Note: the PDK is modified. The flow below ran on ASAP7 with modified .lib files, in which the cells' delays, pin capacitances and power were randomly rescaled. The results are therefore not those of the original ASAP7. The other PDK files (.lef, .gds, wire RC) are unchanged.

[src/rtl/defines.sv]
// Core-wide shared definitions: thread count, execute pipe latencies and the
// thread index type used by every per-thread interface.
`ifndef DEFINES_SV
`define DEFINES_SV

`define THREADS_PER_CORE 4
`define FP_PIPE_LATENCY 5
`define INT_PIPE_LATENCY 1

package defines;
    typedef logic [$clog2(`THREADS_PER_CORE)-1:0] thread_idx_t;
endpackage

`endif

[src/rtl/fp_issue_arbiter_pkg.sv]
// Types and helpers for the issue arbiter: pipe selection and the
// writeback-slot index an issued instruction reserves.
package fp_issue_arbiter_pkg;

    localparam int MIN_RESV_SLOT = 1;

    typedef enum logic {
        PIPE_INT = 1'b0,
        PIPE_FP  = 1'b1
    } pipe_sel_e;

    // A reservation made at the issue edge lands one slot below the latency.
    function automatic int resv_slot(input pipe_sel_e pipe, input int fp_lat, input int int_lat);
        return (pipe == PIPE_FP) ? fp_lat - 1 : int_lat - 1;
    endfunction

endpackage

[src/rtl/rr_arbiter.sv]
// Reusable round-robin arbiter: one-hot grant starting the search at a
// rotating pointer that moves past the winner when the update enable is set.
module rr_arbiter #(
    parameter int NUM_REQ = 4,
    parameter int IDX_W   = (NUM_REQ > 1) ? $clog2(NUM_REQ) : 1
)(
    input  logic               i_clk,
    input  logic               i_reset,
    input  logic [NUM_REQ-1:0] i_request,
    input  logic               i_update_en,
    output logic [NUM_REQ-1:0] o_grant_oh,
    output logic [IDX_W-1:0]   o_grant_idx
);

    logic [IDX_W-1:0]   r_ptr;
    logic [IDX_W-1:0]   w_cand;
    logic [IDX_W-1:0]   w_grant_idx;
    logic [NUM_REQ-1:0] w_grant_oh;
    logic               w_found;

    always_comb begin
        w_grant_oh  = '0;
        w_grant_idx = '0;
        w_found     = 1'b0;
        w_cand      = '0;
        for (int i = 0; i < NUM_REQ; i++) begin
            w_cand = IDX_W'((int'(r_ptr) + i) % NUM_REQ);
            if (!w_found && i_request[w_cand]) begin
                w_found             = 1'b1;
                w_grant_oh[w_cand]  = 1'b1;
                w_grant_idx         = w_cand;
            end
        end
    end

    always_ff @(posedge i_clk) begin
        if (i_reset) begin
            r_ptr <= '0;
        end else if (i_update_en) begin
            r_ptr <= (w_grant_idx == IDX_W'(NUM_REQ - 1)) ? '0 : w_grant_idx + 1'b1;
        end
    end

    assign o_grant_oh  = w_grant_oh;
    assign o_grant_idx = w_grant_idx;

endmodule

[src/rtl/fp_issue_arbiter.sv]
// Per-cycle thread issue arbiter for the shared INT/FP execute datapath; tracks
// future writeback slots so short ops never collide with in-flight FP results.
module fp_issue_arbiter
    import defines::*;
    import fp_issue_arbiter_pkg::*;
#(
    parameter int NUM_THREADS = `THREADS_PER_CORE,
    parameter int FP_LATENCY  = `FP_PIPE_LATENCY,
    parameter int INT_LATENCY = `INT_PIPE_LATENCY
)(
    input  logic                   clk,
    input  logic                   reset,
    input  logic [NUM_THREADS-1:0] ts_request,
    input  logic [NUM_THREADS-1:0] ts_long_latency,
    input  logic [NUM_THREADS-1:0] ts_has_dest,
    input  logic                   wb_rollback_en,
    input  thread_idx_t            wb_rollback_thread_idx,
    output logic [NUM_THREADS-1:0] arb_grant_oh,
    output logic                   arb_grant_valid,
    output thread_idx_t            arb_grant_thread_idx,
    output logic                   arb_grant_long,
    output logic                   arb_wb_conflict
);

    localparam int SLOT_W = $clog2(FP_LATENCY);

    logic [FP_LATENCY-1:1]  r_wb_slot;
    thread_idx_t            r_wb_owner [FP_LATENCY-1:1];
    logic                   r_arb_wb_conflict;

    logic [FP_LATENCY-1:1]  w_slot_shift;
    thread_idx_t            w_owner_shift [FP_LATENCY-1:1];
    logic [FP_LATENCY-1:1]  w_slot_next;
    thread_idx_t            w_owner_next [FP_LATENCY-1:1];

    logic [NUM_THREADS-1:0] w_rolled;
    logic [NUM_THREADS-1:0] w_eligible;
    logic [NUM_THREADS-1:0] w_short_blocked;
    logic [NUM_THREADS-1:0] w_arb_req;
    logic [NUM_THREADS-1:0] w_arb_oh;
    thread_idx_t            w_arb_idx;
    logic                   w_any_grant;
    pipe_sel_e              w_grant_pipe;
    int                     w_resv_int;
    logic [SLOT_W-1:0]      w_resv_slot;
    logic                   w_resv_en;

    // A rolled-back thread sits out this cycle; FP ops always land past the
    // tracked window, so only short ops with a destination can collide.
    for (genvar t = 0; t < NUM_THREADS; t++) begin : g_thread
        assign w_rolled[t]        = wb_rollback_en && (wb_rollback_thread_idx == thread_idx_t'(t));
        assign w_short_blocked[t] = !w_rolled[t] && ts_has_dest[t] && !ts_long_latency[t]
                                    && r_wb_slot[INT_LATENCY];
        assign w_eligible[t]      = !w_rolled[t] && !w_short_blocked[t];
    end

    assign w_arb_req = ts_request & w_eligible;

    rr_arbiter #(
        .NUM_REQ (NUM_THREADS),
        .IDX_W   ($bits(thread_idx_t))
    ) u_rr_arbiter (
        .i_clk       (clk),
        .i_reset     (reset),
        .i_request   (w_arb_req),
        .i_update_en (w_any_grant),
        .o_grant_oh  (w_arb_oh),
        .o_grant_idx (w_arb_idx)
    );

    assign w_any_grant  = (|w_arb_oh) && !reset;
    assign w_grant_pipe = ts_long_latency[w_arb_idx] ? PIPE_FP : PIPE_INT;
    assign w_resv_int   = resv_slot(w_grant_pipe, FP_LATENCY, INT_LATENCY);
    assign w_resv_slot  = SLOT_W'(w_resv_int);
    assign w_resv_en    = w_any_grant && ts_has_dest[w_arb_idx] && (w_resv_int >= MIN_RESV_SLOT);

    // Age every reservation by one cycle, dropping those owned by a rolled-back thread.
    for (genvar k = 1; k < FP_LATENCY - 1; k++) begin : g_shift
        assign w_slot_shift[k]  = r_wb_slot[k+1] &&
                                  !(wb_rollback_en && (r_wb_owner[k+1] == wb_rollback_thread_idx));
        assign w_owner_shift[k] = r_wb_owner[k+1];
    end
    assign w_slot_shift[FP_LATENCY-1]  = 1'b0;
    assign w_owner_shift[FP_LATENCY-1] = '0;

    always_comb begin
        w_slot_next  = w_slot_shift;
        w_owner_next = w_owner_shift;
        if (w_resv_en) begin
            w_slot_next[w_resv_slot]  = 1'b1;
            w_owner_next[w_resv_slot] = w_arb_idx;
        end
    end

    always_ff @(posedge clk) begin
        if (reset) begin
            r_wb_slot         <= '0;
            r_wb_owner        <= '{default: '0};
            r_arb_wb_conflict <= 1'b0;
        end else begin
            r_wb_slot         <= w_slot_next;
            r_wb_owner        <= w_owner_next;
            r_arb_wb_conflict <= !w_any_grant && (|(ts_request & w_short_blocked));
        end
    end

    assign arb_grant_oh         = reset ? '0 : w_arb_oh;
    assign arb_grant_valid      = w_any_grant;
    assign arb_grant_thread_idx = w_any_grant ? w_arb_idx : '0;
    assign arb_grant_long       = w_any_grant && ts_long_latency[w_arb_idx];
    assign arb_wb_conflict      = r_arb_wb_conflict;

endmodule

[config.mk]
export PLATFORM = asap7
export DESIGN_NAME = fp_issue_arbiter
export DESIGN_NICKNAME = d
export VERILOG_FILES = /design/src/rtl/defines.sv /design/src/rtl/fp_issue_arbiter_pkg.sv /design/src/rtl/rr_arbiter.sv /design/src/rtl/fp_issue_arbiter.sv
export SDC_FILE = /design/constraint.sdc
export NUM_CORES = 1
export LEC_CHECK = 0
export BUFFER_PORTS_ARGS = -buffer_cell BUFx4_ASAP7_75t_R
export CORE_MARGIN = 1
export CORE_UTILIZATION = 40
export CORNER = WC
export CTS_CLUSTER_DIAMETER = 40
export DETAILED_ROUTE_END_ITERATION = 12
export PLACE_DENSITY = 0.67
export SYNTH_ARGS = -nofsm -noshare
export SYNTH_HDL_FRONTEND = slang
export SYNTH_SLANG_ARGS = --single-unit
export TNS_END_PERCENT = 30
export WC_NLDM_LIB_FILES = /design/modified/asap7sc7p5t_AO_RVT_SS_nldm_211120.lib /design/modified/asap7sc7p5t_INVBUF_RVT_SS_nldm_220122.lib /design/modified/asap7sc7p5t_OA_RVT_SS_nldm_211120.lib /design/modified/asap7sc7p5t_SIMPLE_RVT_SS_nldm_211120.lib /design/modified/asap7sc7p5t_SEQ_RVT_SS_nldm_220123.lib
[constraint.sdc]
# times in ps, capacitances in fF
create_clock -name clk -period 610 [get_ports clk]
set_clock_uncertainty 5 [all_clocks]
set_input_delay 122 -clock clk [delete_from_list [all_inputs] [get_ports clk]]
set_output_delay 122 -clock clk [all_outputs]
set_load 0.5 [all_outputs]
[asap7_excerpts/config.mk]
# Excerpt of asap7/config.mk
# The design's config.mk overrides what is set with ?=.
export DONT_USE_CELLS          = *x1p*_ASAP7* *xp*_ASAP7*
export DONT_USE_CELLS          += SDF* ICG*
export MIN_ROUTING_LAYER       ?= M2
export MIN_CLK_ROUTING_LAYER   ?= M4
export MAX_ROUTING_LAYER       ?= M7
[asap7_excerpts/tech.lef]
# Excerpt of asap7/lef/asap7_tech_1x_201209.lef
LAYER M1
  TYPE ROUTING ;
  DIRECTION VERTICAL ;
  PITCH 0.036 ;
  WIDTH 0.018 ;
END M1
LAYER M2
  TYPE ROUTING ;
  DIRECTION HORIZONTAL ;
  WIDTH 0.018 ;
  PITCH 0.045 0.036 ;
END M2
LAYER M3
  TYPE ROUTING ;
  DIRECTION VERTICAL ;
  PITCH 0.036 ;
  WIDTH 0.018 ;
END M3
LAYER M4
  TYPE ROUTING ;
  DIRECTION HORIZONTAL ;
  PITCH 0.048 ;
  WIDTH 0.024 ;
END M4
LAYER M5
  TYPE ROUTING ;
  DIRECTION VERTICAL ;
  PITCH 0.048 ;
  WIDTH 0.024 ;
END M5
LAYER M6
  TYPE ROUTING ;
  DIRECTION HORIZONTAL ;
  PITCH 0.064 ;
  WIDTH 0.032 ;
END M6
LAYER M7
  TYPE ROUTING ;
  DIRECTION VERTICAL ;
  PITCH 0.064 ;
  WIDTH 0.032 ;
  TYPE ROUTING ;
  DIRECTION VERTICAL ;
END M7
# Excerpt of asap7/lef/asap7sc7p5t_28_R_1x_220121a.lef
SITE asap7sc7p5t
  CLASS CORE ;
  SIZE 0.054 BY 0.270 ;
END asap7sc7p5t
[asap7_excerpts/setRC.tcl]
# Excerpt of asap7/setRC.tcl
# Resistance in kohm and capacitance in fF, per um of wire. Final timing uses extracted values instead.
set_layer_rc -layer M2 -resistance 4.62311E-02 -capacitance 1.84542E-01
set_layer_rc -layer M3 -resistance 3.63251E-02 -capacitance 1.53955E-01
set_layer_rc -layer M4 -resistance 2.03083E-02 -capacitance 1.89434E-01
set_layer_rc -layer M5 -resistance 1.93005E-02 -capacitance 1.71593E-01
set_layer_rc -layer M6 -resistance 1.18619E-02 -capacitance 1.76146E-01
set_layer_rc -layer M7 -resistance 1.25311E-02 -capacitance 1.47030E-01
set_wire_rc -signal -resistance 3.23151E-02 -capacitance 1.73323E-01
set_wire_rc -clock -resistance 5.13971E-02 -capacitance 1.44549E-01
[asap7_excerpts/modified/cells.lib]
/* modified .lib: these are not the original PDK's values */
/* Excerpt of the modified library that the flow read. It holds, for a selection of cell families,
   the type with the most instances after synthesis (run 1). It also covers part of the worst setup
   path after synthesis (run 1). Delay tables are given for some arcs of that path, cut to the rows
   and columns near its slews and loads. Of an arc's conditions, only those that set its delay on
   the path are kept. Further tables are examples, with their first few index points only. Units and
   nominal conditions, the same in each file, are given once. Other cells, attributes and tables are
   omitted. */
/* /design/modified/asap7sc7p5t_AO_RVT_SS_nldm_211120.lib (modified) */
library (asap7sc7p5t_AO_RVT_SS_nldm_211120) {
  delay_model : table_lookup;
  capacitive_load_unit (1,ff);
  leakage_power_unit : "1pW";
  time_unit : "1ps";
  voltage_unit : "1V";
  input_threshold_pct_fall : 50;
  input_threshold_pct_rise : 50;
  nom_voltage : 0.63;
  output_threshold_pct_fall : 50;
  output_threshold_pct_rise : 50;
  slew_lower_threshold_pct_fall : 10;
  slew_lower_threshold_pct_rise : 10;
  slew_upper_threshold_pct_fall : 90;
  slew_upper_threshold_pct_rise : 90;
  lu_table_template (delay_template_7x7_x1) {
    variable_1 : input_net_transition;
    variable_2 : total_output_net_capacitance;
  }
  cell (AO33x2_ASAP7_75t_R) {
    area : 0.1458;
    pin (Y) {
      direction : output;
      function : "(A1 * A2 * A3) + (B1 * B2 * B3)";
      timing () {
        related_pin : "A3";
        timing_sense : positive_unate;
        timing_type : combinational;
        when : "(A1 * A2 * B1 * B2 * !B3)";
        cell_fall (delay_template_7x7_x1) {
          index_1 ("10, 20, 40, 80");
          index_2 ("1.44, 2.88");
          values ( \
            "75.3736, 83.1183", \
            "78.5639, 86.3022", \
            "84.3916, 92.1196", \
            "96.2133, 103.954" \
          );
        }
      }
    }
    pin (A1) {
      direction : input;
      capacitance : 0.438872;
    }
    pin (A2) {
      direction : input;
      capacitance : 0.379271;
    }
    pin (A3) {
      direction : input;
      capacitance : 0.411624;
    }
    pin (B1) {
      direction : input;
      capacitance : 0.470544;
    }
    pin (B2) {
      direction : input;
      capacitance : 0.415098;
    }
    pin (B3) {
      direction : input;
      capacitance : 0.435008;
    }
  }
  cell (AOI221x1_ASAP7_75t_R) {
    area : 0.20412;
    pin (Y) {
      direction : output;
      function : "(!A1 * !B1 * !C) + (!A1 * !B2 * !C) + (!A2 * !B1 * !C) + (!A2 * !B2 * !C)";
      timing () {
        related_pin : "A2";
        timing_sense : negative_unate;
        timing_type : combinational;
        when : "(A1 * B1 * !B2 * !C)";
        cell_rise (delay_template_7x7_x1) {
          index_1 ("10, 20, 40");
          index_2 ("2.88, 5.76, 11.52");
          values ( \
            "50.5172, 82.428, 146.176", \
            "53.3347, 85.249, 149.025", \
            "58.0975, 90.0517, 153.792" \
          );
        }
      }
    }
    pin (A1) {
      direction : input;
      capacitance : 0.788048;
    }
    pin (A2) {
      direction : input;
      capacitance : 0.744699;
    }
    pin (B1) {
      direction : input;
      capacitance : 0.789249;
    }
    pin (B2) {
      direction : input;
      capacitance : 0.750944;
    }
    pin (C) {
      direction : input;
      capacitance : 0.783956;
    }
  }
  cell (AOI22x1_ASAP7_75t_R) {
    area : 0.1458;
    leakage_power () {
      value : 2197.33;
    }
    pin (Y) {
      direction : output;
      function : "(!A1 * !B1) + (!A1 * !B2) + (!A2 * !B1) + (!A2 * !B2)";
    }
    pin (A1) {
      direction : input;
      capacitance : 0.94815;
    }
    pin (A2) {
      direction : input;
      capacitance : 1.07721;
    }
    pin (B1) {
      direction : input;
      capacitance : 0.865083;
    }
    pin (B2) {
      direction : input;
      capacitance : 0.996816;
    }
  }
}
/* /design/modified/asap7sc7p5t_INVBUF_RVT_SS_nldm_220122.lib (modified) */
library (asap7sc7p5t_INVBUF_RVT_SS_nldm_211120) {
  lu_table_template (delay_template_7x7_x1) {
    variable_1 : input_net_transition;
    variable_2 : total_output_net_capacitance;
  }
  power_lut_template (power_template_7x7_x1) {
    variable_1 : input_transition_time;
    variable_2 : total_output_net_capacitance;
  }
  cell (BUFx2_ASAP7_75t_R) {
    area : 0.0729;
    leakage_power () {
      value : 1452.14;
    }
    pin (Y) {
      direction : output;
      function : "A";
      timing () {
        related_pin : "A";
        timing_sense : positive_unate;
        timing_type : combinational;
        cell_fall (delay_template_7x7_x1) {
          index_1 ("5, 10");
          index_2 ("2.88, 5.76");
          values ( \
            "35.8944, 44.663", \
            "37.7116, 46.4926" \
          );
        }
      }
    }
    pin (A) {
      direction : input;
      capacitance : 0.41533;
    }
  }
  cell (INVx1_ASAP7_75t_R) {
    area : 0.04374;
    leakage_power () {
      value : 883.947;
    }
    pin (Y) {
      direction : output;
      function : "!A";
      timing () {
        related_pin : "A";
        timing_sense : negative_unate;
        timing_type : combinational;
        cell_rise (delay_template_7x7_x1) {
          index_1 ("5, 10, 20");
          index_2 ("0.72, 1.44");
          values ( \
            "13.0162, 19.1565", \
            "15.3342, 21.5169", \
            "19.9251, 26.2377" \
          );
        }
      }
      internal_power () {
        related_pin : "A";
        rise_power (power_template_7x7_x1) {
          index_1 ("5, 10, 20");
          index_2 ("0.72, 1.44");
          values ( \
            "0.11026, 0.111962", \
            "0.107108, 0.109534", \
            "0.103497, 0.105174" \
          );
        }
      }
    }
    pin (A) {
      direction : input;
      capacitance : 0.555615;
    }
  }
}
/* /design/modified/asap7sc7p5t_OA_RVT_SS_nldm_211120.lib (modified) */
library (asap7sc7p5t_OA_RVT_SS_nldm_211120) {
  lu_table_template (delay_template_7x7_x1) {
    variable_1 : input_net_transition;
    variable_2 : total_output_net_capacitance;
  }
  cell (OA211x2_ASAP7_75t_R) {
    area : 0.11664;
    leakage_power () {
      value : 1526.41;
    }
    pin (Y) {
      direction : output;
      function : "(A1 * B * C) + (A2 * B * C)";
    }
    pin (A1) {
      direction : input;
      capacitance : 0.407266;
    }
    pin (A2) {
      direction : input;
      capacitance : 0.433263;
    }
    pin (B) {
      direction : input;
      capacitance : 0.328448;
    }
    pin (C) {
      direction : input;
      capacitance : 0.33764;
    }
  }
  cell (OA22x2_ASAP7_75t_R) {
    area : 0.1458;
    pin (Y) {
      direction : output;
      function : "(A1 * B1) + (A1 * B2) + (A2 * B1) + (A2 * B2)";
      timing () {
        related_pin : "A2";
        timing_sense : positive_unate;
        timing_type : combinational;
        when : "(!A1 * B1 * !B2)";
        cell_rise (delay_template_7x7_x1) {
          index_1 ("80, 160");
          index_2 ("1.44, 2.88");
          values ( \
            "57.8381, 64.3246", \
            "73.5549, 80.3088" \
          );
        }
      }
    }
    pin (A1) {
      direction : input;
      capacitance : 0.454958;
    }
    pin (A2) {
      direction : input;
      capacitance : 0.489293;
    }
    pin (B1) {
      direction : input;
      capacitance : 0.414675;
    }
    pin (B2) {
      direction : input;
      capacitance : 0.462006;
    }
  }
  cell (OA31x2_ASAP7_75t_R) {
    area : 0.2187;
    pin (Y) {
      direction : output;
      function : "(A1 * B1) + (A2 * B1) + (A3 * B1)";
      timing () {
        related_pin : "A1";
        timing_sense : positive_unate;
        timing_type : combinational;
        cell_fall (delay_template_7x7_x1) {
          index_1 ("10, 20, 40, 80");
          index_2 ("2.88, 5.76");
          values ( \
            "48.2581, 57.9614", \
            "50.4364, 60.1337", \
            "54.3276, 63.9953", \
            "60.3448, 70.2749" \
          );
        }
      }
    }
    pin (A1) {
      direction : input;
      capacitance : 0.739035;
    }
    pin (A2) {
      direction : input;
      capacitance : 0.742868;
    }
    pin (A3) {
      direction : input;
      capacitance : 0.903681;
    }
    pin (B1) {
      direction : input;
      capacitance : 0.419542;
    }
  }
}
/* /design/modified/asap7sc7p5t_SIMPLE_RVT_SS_nldm_211120.lib (modified) */
library (asap7sc7p5t_SIMPLE_RVT_SS_nldm_211120) {
  lu_table_template (delay_template_7x7_x1) {
    variable_1 : input_net_transition;
    variable_2 : total_output_net_capacitance;
  }
  power_lut_template (power_template_7x7_x1) {
    variable_1 : input_transition_time;
    variable_2 : total_output_net_capacitance;
  }
  cell (AND2x2_ASAP7_75t_R) {
    area : 0.08748;
    leakage_power () {
      value : 1874.52;
    }
    pin (Y) {
      direction : output;
      function : "(A * B)";
      timing () {
        related_pin : "A";
        timing_sense : positive_unate;
        timing_type : combinational;
        cell_rise (delay_template_7x7_x1) {
          index_1 ("5, 10, 20");
          index_2 ("1.44, 2.88");
          values ( \
            "29.4649, 35.3729", \
            "30.9497, 36.8548", \
            "33.6774, 39.5641" \
          );
        }
      }
    }
    pin (A) {
      direction : input;
      capacitance : 0.389322;
    }
    pin (B) {
      direction : input;
      capacitance : 0.426638;
    }
  }
  cell (NAND2x1_ASAP7_75t_R) {
    area : 0.08748;
    leakage_power () {
      value : 1366.67;
    }
    pin (Y) {
      direction : output;
      function : "(!A) + (!B)";
      timing () {
        related_pin : "A";
        timing_sense : negative_unate;
        timing_type : combinational;
        cell_rise (delay_template_7x7_x1) {
          index_1 ("5, 10, 20");
          index_2 ("0.72, 1.44, 2.88");
          values ( \
            "12.5298, 16.5029, 24.2816", \
            "13.9062, 17.9133, 25.7243", \
            "16.8674, 20.8503, 28.6615" \
          );
        }
      }
    }
    pin (A) {
      direction : input;
      capacitance : 0.971144;
    }
    pin (B) {
      direction : input;
      capacitance : 0.970666;
    }
  }
  cell (NOR2x1_ASAP7_75t_R) {
    area : 0.08748;
    leakage_power () {
      value : 960.296;
    }
    pin (Y) {
      direction : output;
      function : "(!A * !B)";
      timing () {
        related_pin : "A";
        timing_sense : negative_unate;
        timing_type : combinational;
        cell_rise (delay_template_7x7_x1) {
          index_1 ("5, 10");
          index_2 ("0.72, 1.44, 2.88");
          values ( \
            "14.7814, 19.7105, 29.4611", \
            "16.5114, 21.4771, 31.2678" \
          );
        }
      }
    }
    pin (A) {
      direction : input;
      capacitance : 0.836782;
    }
    pin (B) {
      direction : input;
      capacitance : 0.850532;
    }
  }
  cell (OR3x1_ASAP7_75t_R) {
    area : 0.08748;
    leakage_power () {
      value : 1658.4;
    }
    pin (Y) {
      direction : output;
      function : "(A) + (B) + (C)";
      timing () {
        related_pin : "A";
        timing_sense : positive_unate;
        timing_type : combinational;
        cell_rise (delay_template_7x7_x1) {
          index_1 ("5, 10");
          index_2 ("0.72, 1.44");
          values ( \
            "15.4006, 19.3022", \
            "16.7968, 20.7175" \
          );
        }
      }
    }
    pin (A) {
      direction : input;
      capacitance : 0.604097;
    }
    pin (B) {
      direction : input;
      capacitance : 0.561993;
    }
    pin (C) {
      direction : input;
      capacitance : 0.562566;
    }
  }
  cell (XOR2x2_ASAP7_75t_R) {
    area : 0.16038;
    leakage_power () {
      value : 2995.29;
    }
    pin (Y) {
      direction : output;
      function : "(A * !B) + (!A * B)";
      timing () {
        related_pin : "A";
        timing_sense : positive_unate;
        timing_type : combinational;
        when : "!B";
        cell_rise (delay_template_7x7_x1) {
          index_1 ("5, 10");
          index_2 ("1.44, 2.88, 5.76");
          values ( \
            "25.2693, 29.94, 37.9875", \
            "26.3836, 31.0442, 39.086" \
          );
        }
      }
      internal_power () {
        related_pin : "B";
        when : "!A";
        rise_power (power_template_7x7_x1) {
          index_1 ("5, 10");
          index_2 ("1.44, 2.88");
          values ( \
            "0.165929, 0.171005", \
            "0.164911, 0.169781" \
          );
        }
      }
    }
    pin (A) {
      direction : input;
      capacitance : 0.669331;
    }
    pin (B) {
      direction : input;
      capacitance : 0.711913;
    }
  }
}
/* /design/modified/asap7sc7p5t_SEQ_RVT_SS_nldm_220123.lib (modified) */
library (asap7sc7p5t_SEQ_RVT_SS_nldm_220123) {
  lu_table_template (delay_template_7x7) {
    variable_1 : input_net_transition;
    variable_2 : total_output_net_capacitance;
  }
  power_lut_template (passive_power_template_7x1) {
    variable_1 : input_transition_time;
  }
  cell (DFFHQNx1_ASAP7_75t_R) {
    area : 0.2916;
    leakage_power () {
      value : 3746.41;
    }
    pin (QN) {
      direction : output;
      function : "IQN";
      timing () {
        related_pin : "CLK";
        timing_sense : non_unate;
        timing_type : rising_edge;
        cell_rise (delay_template_7x7) {
          index_1 ("5, 10, 20");
          index_2 ("0.72, 1.44, 2.88");
          values ( \
            "57.8705, 64.2891, 74.7993", \
            "59.3884, 65.8027, 76.3178", \
            "62.4798, 68.8899, 79.4011" \
          );
        }
      }
    }
    pin (CLK) {
      direction : input;
      capacitance : 0.504701;
      internal_power () {
        when : "(!D * !QN)";
        fall_power (passive_power_template_7x1) {
          index_1 ("5, 10");
          values ( \
            "0.34299, 0.341391" \
          );
        }
      }
    }
    pin (D) {
      direction : input;
      capacitance : 0.59294;
    }
    ff (IQN,IQNN) {
      clocked_on : "CLK";
      next_state : "!D";
    }
  }
}
The following results are with the modified .lib, not the original.
Cells and area after synthesis (run 1), for the excerpt's cell types --
Cells by type:
- INVx1 | number 21, total area 0.919 µm²
- DFFHQNx1 | number 13, total area 3.791 µm²
- AND2x2 | number 9, total area 0.787 µm²
- OR3x1 | number 7, total area 0.612 µm²
- BUFx2 | number 7, total area 0.510 µm²
- XOR2x2 | number 6, total area 0.962 µm²
- OA211x2 | number 6, total area 0.700 µm²
- NOR2x1 | number 6, total area 0.525 µm²
- OA31x2 | number 5, total area 1.094 µm²
- AOI22x1 | number 5, total area 0.729 µm²
- NAND2x1 | number 5, total area 0.437 µm²
- AOI221x1 | number 2, total area 0.408 µm²
- AO33x2 | number 1, total area 0.146 µm²
- OA22x2 | number 1, total area 0.146 µm²
- other types (14) | number 33, total area 3.528 µm²
- total | number 127, total area 15.294 µm²

Slew, load and delay along the worst setup path after synthesis (run 1) --
No wires, ideal clock.
Launch: path type in2out, arrival at the input port 122.0 ps
Arc by arc:
- BUFx2 | arc A -> Y, edge in and out fall -> fall, slew at the input 0.0 ps, output load 5.09 fF, arc delay 40.8 ps
- OA31x2 | arc A1 -> Y, edge in and out fall -> fall, slew at the input 35.9 ps, output load 3.96 fF, arc delay 57.1 ps
- AO33x2 | arc A3 -> Y, edge in and out fall -> fall, slew at the input 36.0 ps, output load 1.64 fF, arc delay 84.3 ps
- AOI221x1 | arc A2 -> Y, edge in and out fall -> rise, slew at the input 30.2 ps, output load 5.36 fF, arc delay 83.2 ps
- OA22x2 | arc A2 -> Y, edge in and out rise -> rise, slew at the input 149.3 ps, output load 0.74 fF, arc delay 68.2 ps
- AOI221x1 | arc A2 -> Y, edge in and out rise -> fall, slew at the input 20.9 ps, output load 1.59 fF, arc delay 39.3 ps
End of the path: arrival time 494.9 ps, data required time 483.0 ps, path slack -11.9 ps

The following results are with the modified .lib, not the original.
==> impl_results.md, run 1 <==
- # IOs: 26
- Vias: 1264
- CP startpoint: ts_has_dest[1]
- Fin util: 59.53%
- Area of the core: 36.57 um^2
- Clock transition at path regs: 41 ps
- CP Data Required Time: 483 ps
- DR vias/cell: 5.668
- Syn Area/Cell: 0.1204 um^2
- Pwr dens: 2587 nW/um^2
- Die ar.: 66.96 um^2
- Fillers: 218
- Setup Viol. Count Final: 4
- Fmax: 1586 MHz
- Startpoint types: primary input
- Cell leakage power: 242.4 nW
- Vias in the first global route: 1275
- Worst min-delay path category: reg -> reg
- Total track usage: 6.331%
- Initial core utilization: 41.82%
- Synth Flop Type: DFFHQNx1
- WL/cell: 1.484 um
- Synthesized Nets: 144
- Clock sink count: 13
- Synth Instances: 127
- H-tree depth: 1
- Final setup margin: -20.65 ps
- WP data arrival: 504 ps
- RSZ-0062 raised after global routing: yes
- Total iterations of the first detailed-routing run: 3
- Asr flop ratio synth: 0%
- Hold path start: r_wb_owner[4]
- Dominant cells by area after synthesis: DFFHQNx1 25%, OA31x2 7.1%, XOR2x2 6.3%
- Sequential cell area: 3.805 um^2
- DRC viols: 0
- Max capacitance violation total: 0
- Failing checks: setup timing
- Pin count of the biggest net entering global routing: 11
- Synth cell types: 28
- Nets: 197
- Port Buffers: 25
- Clock Tree Root: BUFx2
- Final min period: 630.6 ps
- Area growth, synth to finish: 42.33%
- Row Count: 22
- Status: complete, but fails checks
- Die Y: 8.183 um
- Die X: 8.183 um
- Cell Area, Synth: 15.29 um^2
- Hold_buf cts: 0
- Worst slew pin tran: 64.38 ps
- Layout cell share with drive strength beyond 1: 55.87%
- Final wirelength: 331 um
- CTS tree: done
- Skew-Pair Late Insertion Delay: 67 ps
- Warnings, synthesis: 1
- Setup total negative slack: -59.07 ps
- Leading area contributor after synthesis: DFFHQNx1
- Slew Limit Fails: 0
- Routability cong.: 0.5187
- Multi-input gate area: 9.637 um^2
- Crit path kind: in -> out
- DRT iter0 DRCs: 20
- Grt ovf: 0
- Final ANT Viol Nets: 0
- Overall power: 0.05631 mW
- Hold slack: 60.69 ps
- RR Startpoint: r_wb_slot[1]
- First-pass GRT wire length: 554 um
- Clk buf depth: 2
- Synth top area share: 24.79%
- Final hold vios: 0
- Pre-CTS setup slack: -43.27 ps
- Register area share after synthesis: 24.79%
- Yosys reg bits: 13
- DP HPWL: 272 um
- Ant diodes: 0
- Crit end category: primary output
- CP Max Fanout: 3
- Max-slew headroom: 79.88%
- Period utilization: 103.4%
- Total CTS buffers: 3
- Worst vdd ir: 0.6251 mV
-- report_power, final --
part	switching, mW	internal, mW	total, mW
clock	0.00634	0.00424	0.0106
combinational	0.0125	0.0154	0.0281
sequential	0.000874	0.0167	0.0176
total	0.0197	0.0363	0.0563
-- synthesized netlist by cell type, drive strengths merged, types with 3 or more instances --
library cell and count:
OR3 7, AND3 7, OA21 4, OA211 6, NAND2 5, NOR2 6
AND2 9, OA31 5, AO21 5, INV 23, XOR2 6, OAI21 3
BUF 11, DFFHQN 13, AOI22 5
-- cell type report --
class	instances	share of cell area, %
multi-input combinational	80	44.27
clock buffer	4	1.407
tap	44	5.894
timing repair buffer	59	25.99
inverter	23	4.956
sequential	13	17.48
-- metrics by stage --
stage | cell area, um^2 | std cells
2_1_floorplan | 15.60 | 127
3_3_place_gp | 20.34 | 210
3_5_place_dp | 20.34 | 210
4_1_cts | 21.43 | 220
5_1_grt | 21.77 | 223
6_report | 21.77 | 223
-- what timing repair did --
action | CTS | global route
pin swaps | 7 | 8
setup endpoints to repair | 6 | 6
gates resized for setup | 9 | 2
setup buffers | 6 | 3
-- state kept, by name, indices dropped and copies added, names as in the netlist --
register / count
u_rr_arbiter.r_ptr: 2
r_wb_owner: 6
arb_wb_conflict: 1
r_wb_slot: 4
-- critical path: stages --
cell and delay, ps:
BUFx4 31, INVx1 19, OR3x1 44, AO33x2 83
AOI221x1 43, BUFx3 43, OA22x2 37, AOI221x1 36
BUFx4f 43
-- worst paths after layout --
check	slack (ps)	cells past startpoint	to
max reg2reg	107	9	r_wb_owner[7]
min reg2reg	61	1	r_wb_owner[2]
max	-21	9	arb_grant_long
min	61	1	r_wb_owner[2]
-- layer usage --
layer	GRT usage, %	wire, um	up-vias	share of wire, %
M1	-	-	539	-
M2	13.70	140	662	42
M3	13.29	157	55	47
M4	2.105	24	8	7.3
M5	1.559	7	0	2.1
M6	0	0	0	0
M7	0	0	-	0
-- cell usage in the layout, fill, tap and decap left out, types with 2 or more instances in the layout --
| cell type | Yosys | final |
|---|---|---|
| BUFx3 | 1 | 33 |
| BUFx4 | 0 | 22 |
| INVx1 | 21 | 20 |
| DFFHQNx1 | 13 | 12 |
| OR3x1 | 7 | 7 |
| AND3x1 | 7 | 7 |
| AND2x2 | 9 | 6 |
| OA211x2 | 6 | 6 |
| NOR2x1 | 6 | 6 |
| XOR2x2 | 6 | 6 |
| NAND2x1 | 5 | 5 |
| AOI22x1 | 5 | 5 |
| OA31x2 | 5 | 5 |
| AO21x1 | 5 | 5 |
| OA21x2 | 4 | 4 |
| BUFx4f | 1 | 4 |
| OAI21x1 | 3 | 3 |
| AND2x4 | 0 | 3 |
| BUFx2 | 7 | 3 |
| INVx3 | 0 | 2 |
| AO32x1 | 2 | 2 |
| AOI221x1 | 2 | 2 |
| AO221x1 | 2 | 2 |
-- cell families (layout without fill, tap and decap cells) --
family,count (synthesis),count (layout),share of synthesized area [%]
AOI/OAI and AO/OA,39,39,35.46
and+or+nand+nor,35,35,20.11
buffers and inverters,34,86,13.35
DFF,13,13,24.79
xor gates and xnor gates,6,6,6.292
Note: power is estimated with default switching activity, not from simulation.
==> run 2, diff against run 1 <==
--- a/config.mk
+++ b/config.mk
@@ -5,13 +5,13 @@
 export SDC_FILE = /design/constraint.sdc
 export NUM_CORES = 1
 export LEC_CHECK = 0
-export BUFFER_PORTS_ARGS = -buffer_cell BUFx4_ASAP7_75t_R
+export BUFFER_PORTS_ARGS = -buffer_cell BUFx2_ASAP7_75t_R
 export CORE_MARGIN = 1
 export CORE_UTILIZATION = 40
 export CORNER = WC
 export CTS_CLUSTER_DIAMETER = 40
 export DETAILED_ROUTE_END_ITERATION = 12
-export PLACE_DENSITY = 0.67
+export PLACE_DENSITY = 0.65
 export SYNTH_ARGS = -nofsm -noshare
 export SYNTH_HDL_FRONTEND = slang
 export SYNTH_SLANG_ARGS = --single-unit
The following results are with the modified .lib, not the original.
==> run 2 against run 1 <==
The flow still finishes with violations (setup timing). Utilization decreased by 3.7 points. Flip-flop and latch count unchanged. Worst hold slack improved by 0.56 ps. Register-to-register slack got worse by 43 ps. First-iteration DRC count increased by 30%. Sequential share of layout area increased by 1.1 points. Combinational power decreased by 7%. Non-clock buffer count decreased by 6. Wire length decreased by 4.8%. Highest routed layer unchanged.
==> impl_results.md, run 2 (synthesis gave the netlist of run 1 again) <==
- Total iterations of the first detailed-routing run: 2
- Biggest regs: r_wb_owner x6, r_wb_slot x4, u_rr_arbiter.r_ptr x2
- WP data arrival: 496 ps
- Sequential cell area: 3.805 um^2
- Die ar.: 66.96 um^2
- Vias: 1237
- Final hold vios: 0
- Final min period: 623.0 ps
- Slowest CP cell: DFFHQNx2
- Grt ovf: 0
- Ant diodes: 0
- Clock transition at path regs: 46 ps
- RSZ-0062 raised after global routing: yes
- Nets: 191
- Fin util: 55.86%
- Slew Limit Fails: 0
- Reg2Reg Setup Slack: 64 ps
- Pwr dens: 2649 nW/um^2
- DR WL M4: 30 um
- Clock sink count: 13
- Most frequent cells in the layout: 32 x BUFx3, 23 x BUFx2, 21 x INVx1
- Crit end category: primary output
- Finished Cell Area: 20.43 um^2
- Total CTS buffers: 3
- Total track usage: 6.082%
- First-pass GRT wire length: 523 um
- Final wirelength: 315 um
- DR vias/cell: 5.700
- Worst vdd ir: 0.7004 mV
- Worst slew pin tran: 74.30 ps
- Routability cong.: 0.4953
- Hold slack: 61.25 ps
- Placed cell count: 207
- Die X: 8.183 um
- Final setup margin: -12.97 ps
- Area of the core: 36.57 um^2
- DRT iter0 DRCs: 26
- Crit path kind: reg -> out
- Multi-input gate area: 9.579 um^2
- Crit-path most repeated cell: BUFx3
- Worst min-delay path category: reg -> reg
- Top reg by flops: r_wb_owner
- Most common cell after layout, fill and taps aside: BUFx3
- WL/cell: 1.452 um
- Pin count of the biggest net entering global routing: 11
- Setup Viol. Count Final: 2
- Initial core utilization: 41.82%
- Post-DP Area: 19.41 um^2
- Fmax: 1605 MHz
- Row Count: 22
- DRC viols: 0
- Non-Filler Instances: 217
- Hold_buf cts: 0
- Status: complete, but fails checks
- Flip-flop count of the largest register after layout: 6
- CP Data Required Time: 483 ps
- Cell leakage power: 216.3 nW
- CP Max Fanout: 8
- Startpoint types: flip-flop
- Die Y: 8.183 um
- M2 Wirelength: 122 um
- Max-slew headroom: 76.78%
- Clk buf depth: 2
- Max capacitance violation total: 0
- Failing checks: setup timing
- H-tree depth: 1
- Fillers: 231
- Vias in the first global route: 1235
- DP HPWL: 263.5 um
- CTS tree: done
- Port Buffers: 25
- Clock Tree Root: BUFx2
- # IOs: 26
- Slowest stage delay, CP: 108 ps
- Skew-Pair Late Insertion Delay: 69 ps
- M3 wire len: 153 um
- Period utilization: 102.1%
- Area growth, synth to finish: 33.56%
- CP Cell Sequence: OR3x1 -> AO32x1 -> BUFx3 -> AO221x1 -> BUFx3 -> AND2x2 -> BUFx3
- Layout cell share with drive strength beyond 1: 53.76%
- Final ANT Viol Nets: 0
## run 2: cell type report
| class | instances | area share, % |
|---|---|---|
| multi-input cells | 80 | 46.90 |
| repair buffers | 53 | 21.56 |
| flip-flops and latches | 13 | 18.63 |
| well taps | 44 | 6.281 |
| inverters | 23 | 5.211 |
| clock buffers | 3 | 1.071 |
| clock inverters | 1 | 0.3569 |
## run 2: power by group
| group | internal [mW] | total [mW] | switching [mW] |
|---|---|---|---|
| logic | 0.0137 | 0.0262 | 0.0123 |
| clock network | 0.00354 | 0.0106 | 0.00706 |
| registers | 0.0167 | 0.0173 | 0.000626 |
## run 2: per-stage QoR
step	worst slack [ps]	setup TNS [ps]	total power [mW]
2_1_floorplan	1.579	0	0.03582
3_3_place_gp	-9.768	-13.42	0.04217
3_5_place_dp	-12.28	-17.18	0.04239
4_1_cts	-12.15	-20.91	0.05356
5_1_grt	-27.58	-75.12	0.05625
6_report	-12.97	-24.00	0.05412
## run 2: path summary, 6_finish.rpt
check                                   start              end  cells after the start
worst max-delay path             r_wb_slot[1]  arb_grant_oh[1]                      7
worst min-delay path            r_wb_owner[6]    r_wb_owner[4]                      1
worst max register to register   r_wb_slot[1]    r_wb_owner[7]                      9
worst min register to register  r_wb_owner[6]    r_wb_owner[4]                      1
## run 2: layer usage
layer	global-route usage, %	vias up	part of all wire [%]
M6	0	0	0
M7	0	-	0
M3	12.76	66	49
M1	-	527	-
M5	2.079	0	2.9
M4	2.415	10	9.5
M2	12.33	634	39
## run 2: what timing repair did
item | in CTS | in global routing
setup endpoints to repair | 4 | 5
pin swaps | 5 | 4
cloned | 0 | 0
setup buffers | 4 | 2
gates resized for setup | 6 | 2
## run 2: critical path: cells and delay by family, from the launching register on
family | cells | cell delay, ps
AOI/OAI and AO/OA | 2 | 126
and+or+nand+nor | 2 | 86
buffers and inverters | 3 | 105
DFF | 1 | 108
==> run 3, diff against run 2 <==
--- a/config.mk
+++ b/config.mk
@@ -11,7 +11,7 @@
 export CORNER = WC
 export CTS_CLUSTER_DIAMETER = 40
 export DETAILED_ROUTE_END_ITERATION = 12
-export PLACE_DENSITY = 0.65
+export PLACE_DENSITY_LB_ADDON = 0.12
 export SYNTH_ARGS = -nofsm -noshare
 export SYNTH_HDL_FRONTEND = slang
 export SYNTH_SLANG_ARGS = --single-unit
The following results are with the modified .lib, not the original.
==> run 3 against run 2 <==
The run still ends with setup timing unresolved. Largest power group unchanged. First-iteration DRC count rose by 31%. Wire length rose by 7.0%. Worst setup slack got worse by 11 ps. Via count rose by 2.6%. Register-to-register slack improved by 28 ps. Total power fell by 0.83%. Design area fell by 0.71%. Critical path depth did not move. Combinational power fell by 2%. Utilization fell by 0.40 points. Critical endpoint is now arb_grant_long. Fmax fell by 1.8%. Sequential share of layout area rose by 0.13 points.
==> impl_results.md, run 3 (synthesis gave the netlist of run 1 again) <==
- Total iterations of the first detailed-routing run: 4
- Non-Filler Instances: 215
- M3 wire len: 152 um
- Clock sink count: 13
- Top reg by flops: r_wb_owner
- Slowest stage delay, CP: 104 ps
- Total track usage: 6.517%
- Hold path start: r_wb_owner[5]
- Area of the core: 36.57 um^2
- Setup total negative slack: -39.00 ps
- Skew-Pair Late Insertion Delay: 70 ps
- H-tree depth: 1
- Die X: 8.183 um
- Pwr dens: 2646 nW/um^2
- WL/cell: 1.567 um
- Vias in the first global route: 1206
- Final hold vios: 0
- Crit path kind: reg -> out
- First-pass GRT wire length: 558 um
- Most common cell after layout, fill and taps aside: BUFx3
- CP Max Fanout: 6
- Die Y: 8.183 um
- Layout cell share with drive strength beyond 1: 53.22%
- Fillers: 221
- Cell leakage power: 214.0 nW
- Period utilization: 104.0%
- Vias: 1269
- CP startpoint: r_wb_slot[1]
- Die ar.: 66.96 um^2
- CP Data Required Time: 483 ps
- Final setup margin: -24.32 ps
- Pre-CTS setup slack: -8.960 ps
- Ant diodes: 0
- DRC viols: 0
- Top Layer Used: M5
- Status: complete, but fails checks
- CP Cell Sequence: OR3x1 -> AO32x1 -> BUFx3 -> AO221x1 -> NAND2x1 -> AOI221x1 -> BUFx3
- Max capacitance violation total: 0
- Pin count of the biggest net entering global routing: 11
- # IOs: 26
- Startpoint types: flip-flop
- Worst vdd ir: 0.9728 mV
- Max-slew headroom: 75.13%
- Bufs and invs on worst path: 2
- Clock Tree Root: BUFx2
- Placed cell count: 208
- Worst slew pin tran: 79.57 ps
- Final min period: 634.3 ps
- Total CTS buffers: 3
- DR WL M4: 30 um
- WP data arrival: 507 ps
- Final wirelength: 337 um
- CTS tree: done
- Worst min-delay path category: reg -> reg
- Port Buffers: 25
- Final ANT Viol Nets: 0
- Slowest CP cell: DFFHQNx2
- Routability cong.: 0.5214
- RR Startpoint: r_wb_slot[1]
- Grt ovf: 0
- Nets: 189
- Failing checks: setup timing
- Hold_buf cts: 0
- DR vias/cell: 5.902
- Slew Limit Fails: 0
- Row Count: 22
- RSZ-0062 raised after global routing: yes
- Crit end category: primary output
- M2 Wirelength: 144 um
- Setup Viol. Count Final: 2
- Flip-flop count of the largest register after layout: 6
- CP delay by family, top: compound AO/OA/AOI/OAI gates
- DRT iter0 DRCs: 34
- Clk buf depth: 2
- Biggest regs: r_wb_owner x6, r_wb_slot x4, u_rr_arbiter.r_ptr x2
- Most frequent cells in the layout: 27 x BUFx3, 25 x BUFx2, 21 x INVx1
- Initial core utilization: 41.82%
- DP HPWL: 283.7 um
- Area growth, synth to finish: 32.61%
- Clock transition at path regs: 47 ps
- Crit-path most repeated cell: BUFx3
- Fmax: 1577 MHz
==> run 3: cell types whose count changed in the layout (fill, tap and decap cells not counted) <==
cell / before / now
BUFx3: 32 / 27
BUFx2: 23 / 25
BUFx6f: 1 / 2
==> run 3: final cells by class <==
cell class                      count  area [um^2]  share of cell area (%)
Inverter                           23        1.064                   5.248
Sequential cell                    13        3.805                   18.76
Clock buffer                        3       0.2187                   1.078
Tap cell                           44        1.283                   6.326
Timing Repair Buffer               51        4.257                   20.99
Multi-Input combinational cell     80        9.579                   47.23
Clock inverter                      1      0.07290                  0.3595
==> run 3: per-stage QoR <==
stage | total power, mW | instance area [um^2] | hold slack, ps | util (%)
after detailed placement | 0.04258 | 19.49 | 65.89 | 53.31
after CTS | 0.05316 | 19.96 | 61.17 | 54.59
after global routing | 0.05607 | 20.28 | 65.67 | 55.46
after global placement | 0.04249 | 19.49 | 65.41 | 53.31
after floorplan | 0.03582 | 15.60 | 64.08 | -
final | 0.05367 | 20.28 | 60.54 | 55.46
==> run 3: worst reg2reg max path, stage delays in order (launching register included) <==
cell and delay [ps]:
DFFHQNx2 104, OR3x1 56, AO32x1 65, BUFx3 37
AO221x1 63, BUFx3 43, OA211x2 56, OAI21x1 18
AND4x1 52
==> run 3: layer usage <==
| metal | global-route usage (%) | vias to the layer above |
|---|---|---|
| M7 | 0 | - |
| M6 | 0 | 0 |
| M5 | 1.494 | 0 |
| M4 | 2.972 | 10 |
| M3 | 12.52 | 74 |
| M2 | 14.82 | 662 |
| M1 | - | 523 |
==> run 3: worst paths after layout <==
| check | cells past startpoint | endpoint | slack (ps) |
|---|---|---|---|
| max | 7 | arb_grant_long | -24 |
| min | 1 | r_wb_owner[3] | 61 |
| max reg2reg | 8 | r_wb_owner[7] | 92 |
| min reg2reg | 1 | r_wb_owner[3] | 61 |
==> run 3: timing repair <==
| item | 4_1_cts | 5_1_grt |
|---|---|---|
| setup buffers | 1 | 2 |
| endpoints found under the setup margin | 4 | 4 |
| gates resized for setup | 2 | 4 |
| pin swaps | 3 | 2 |
==> run 3: power breakdown <==
group / switching (mW) / leakage, nW / total [mW] / internal [mW]
Combinational: 0.0124 / 170 / 0.0257 / 0.0131
Sequential: 0.000606 / 40.7 / 0.0173 / 0.0167
Clock: 0.00709 / 3.50 / 0.0106 / 0.00355
Total: 0.0201 / 214 / 0.0537 / 0.0334
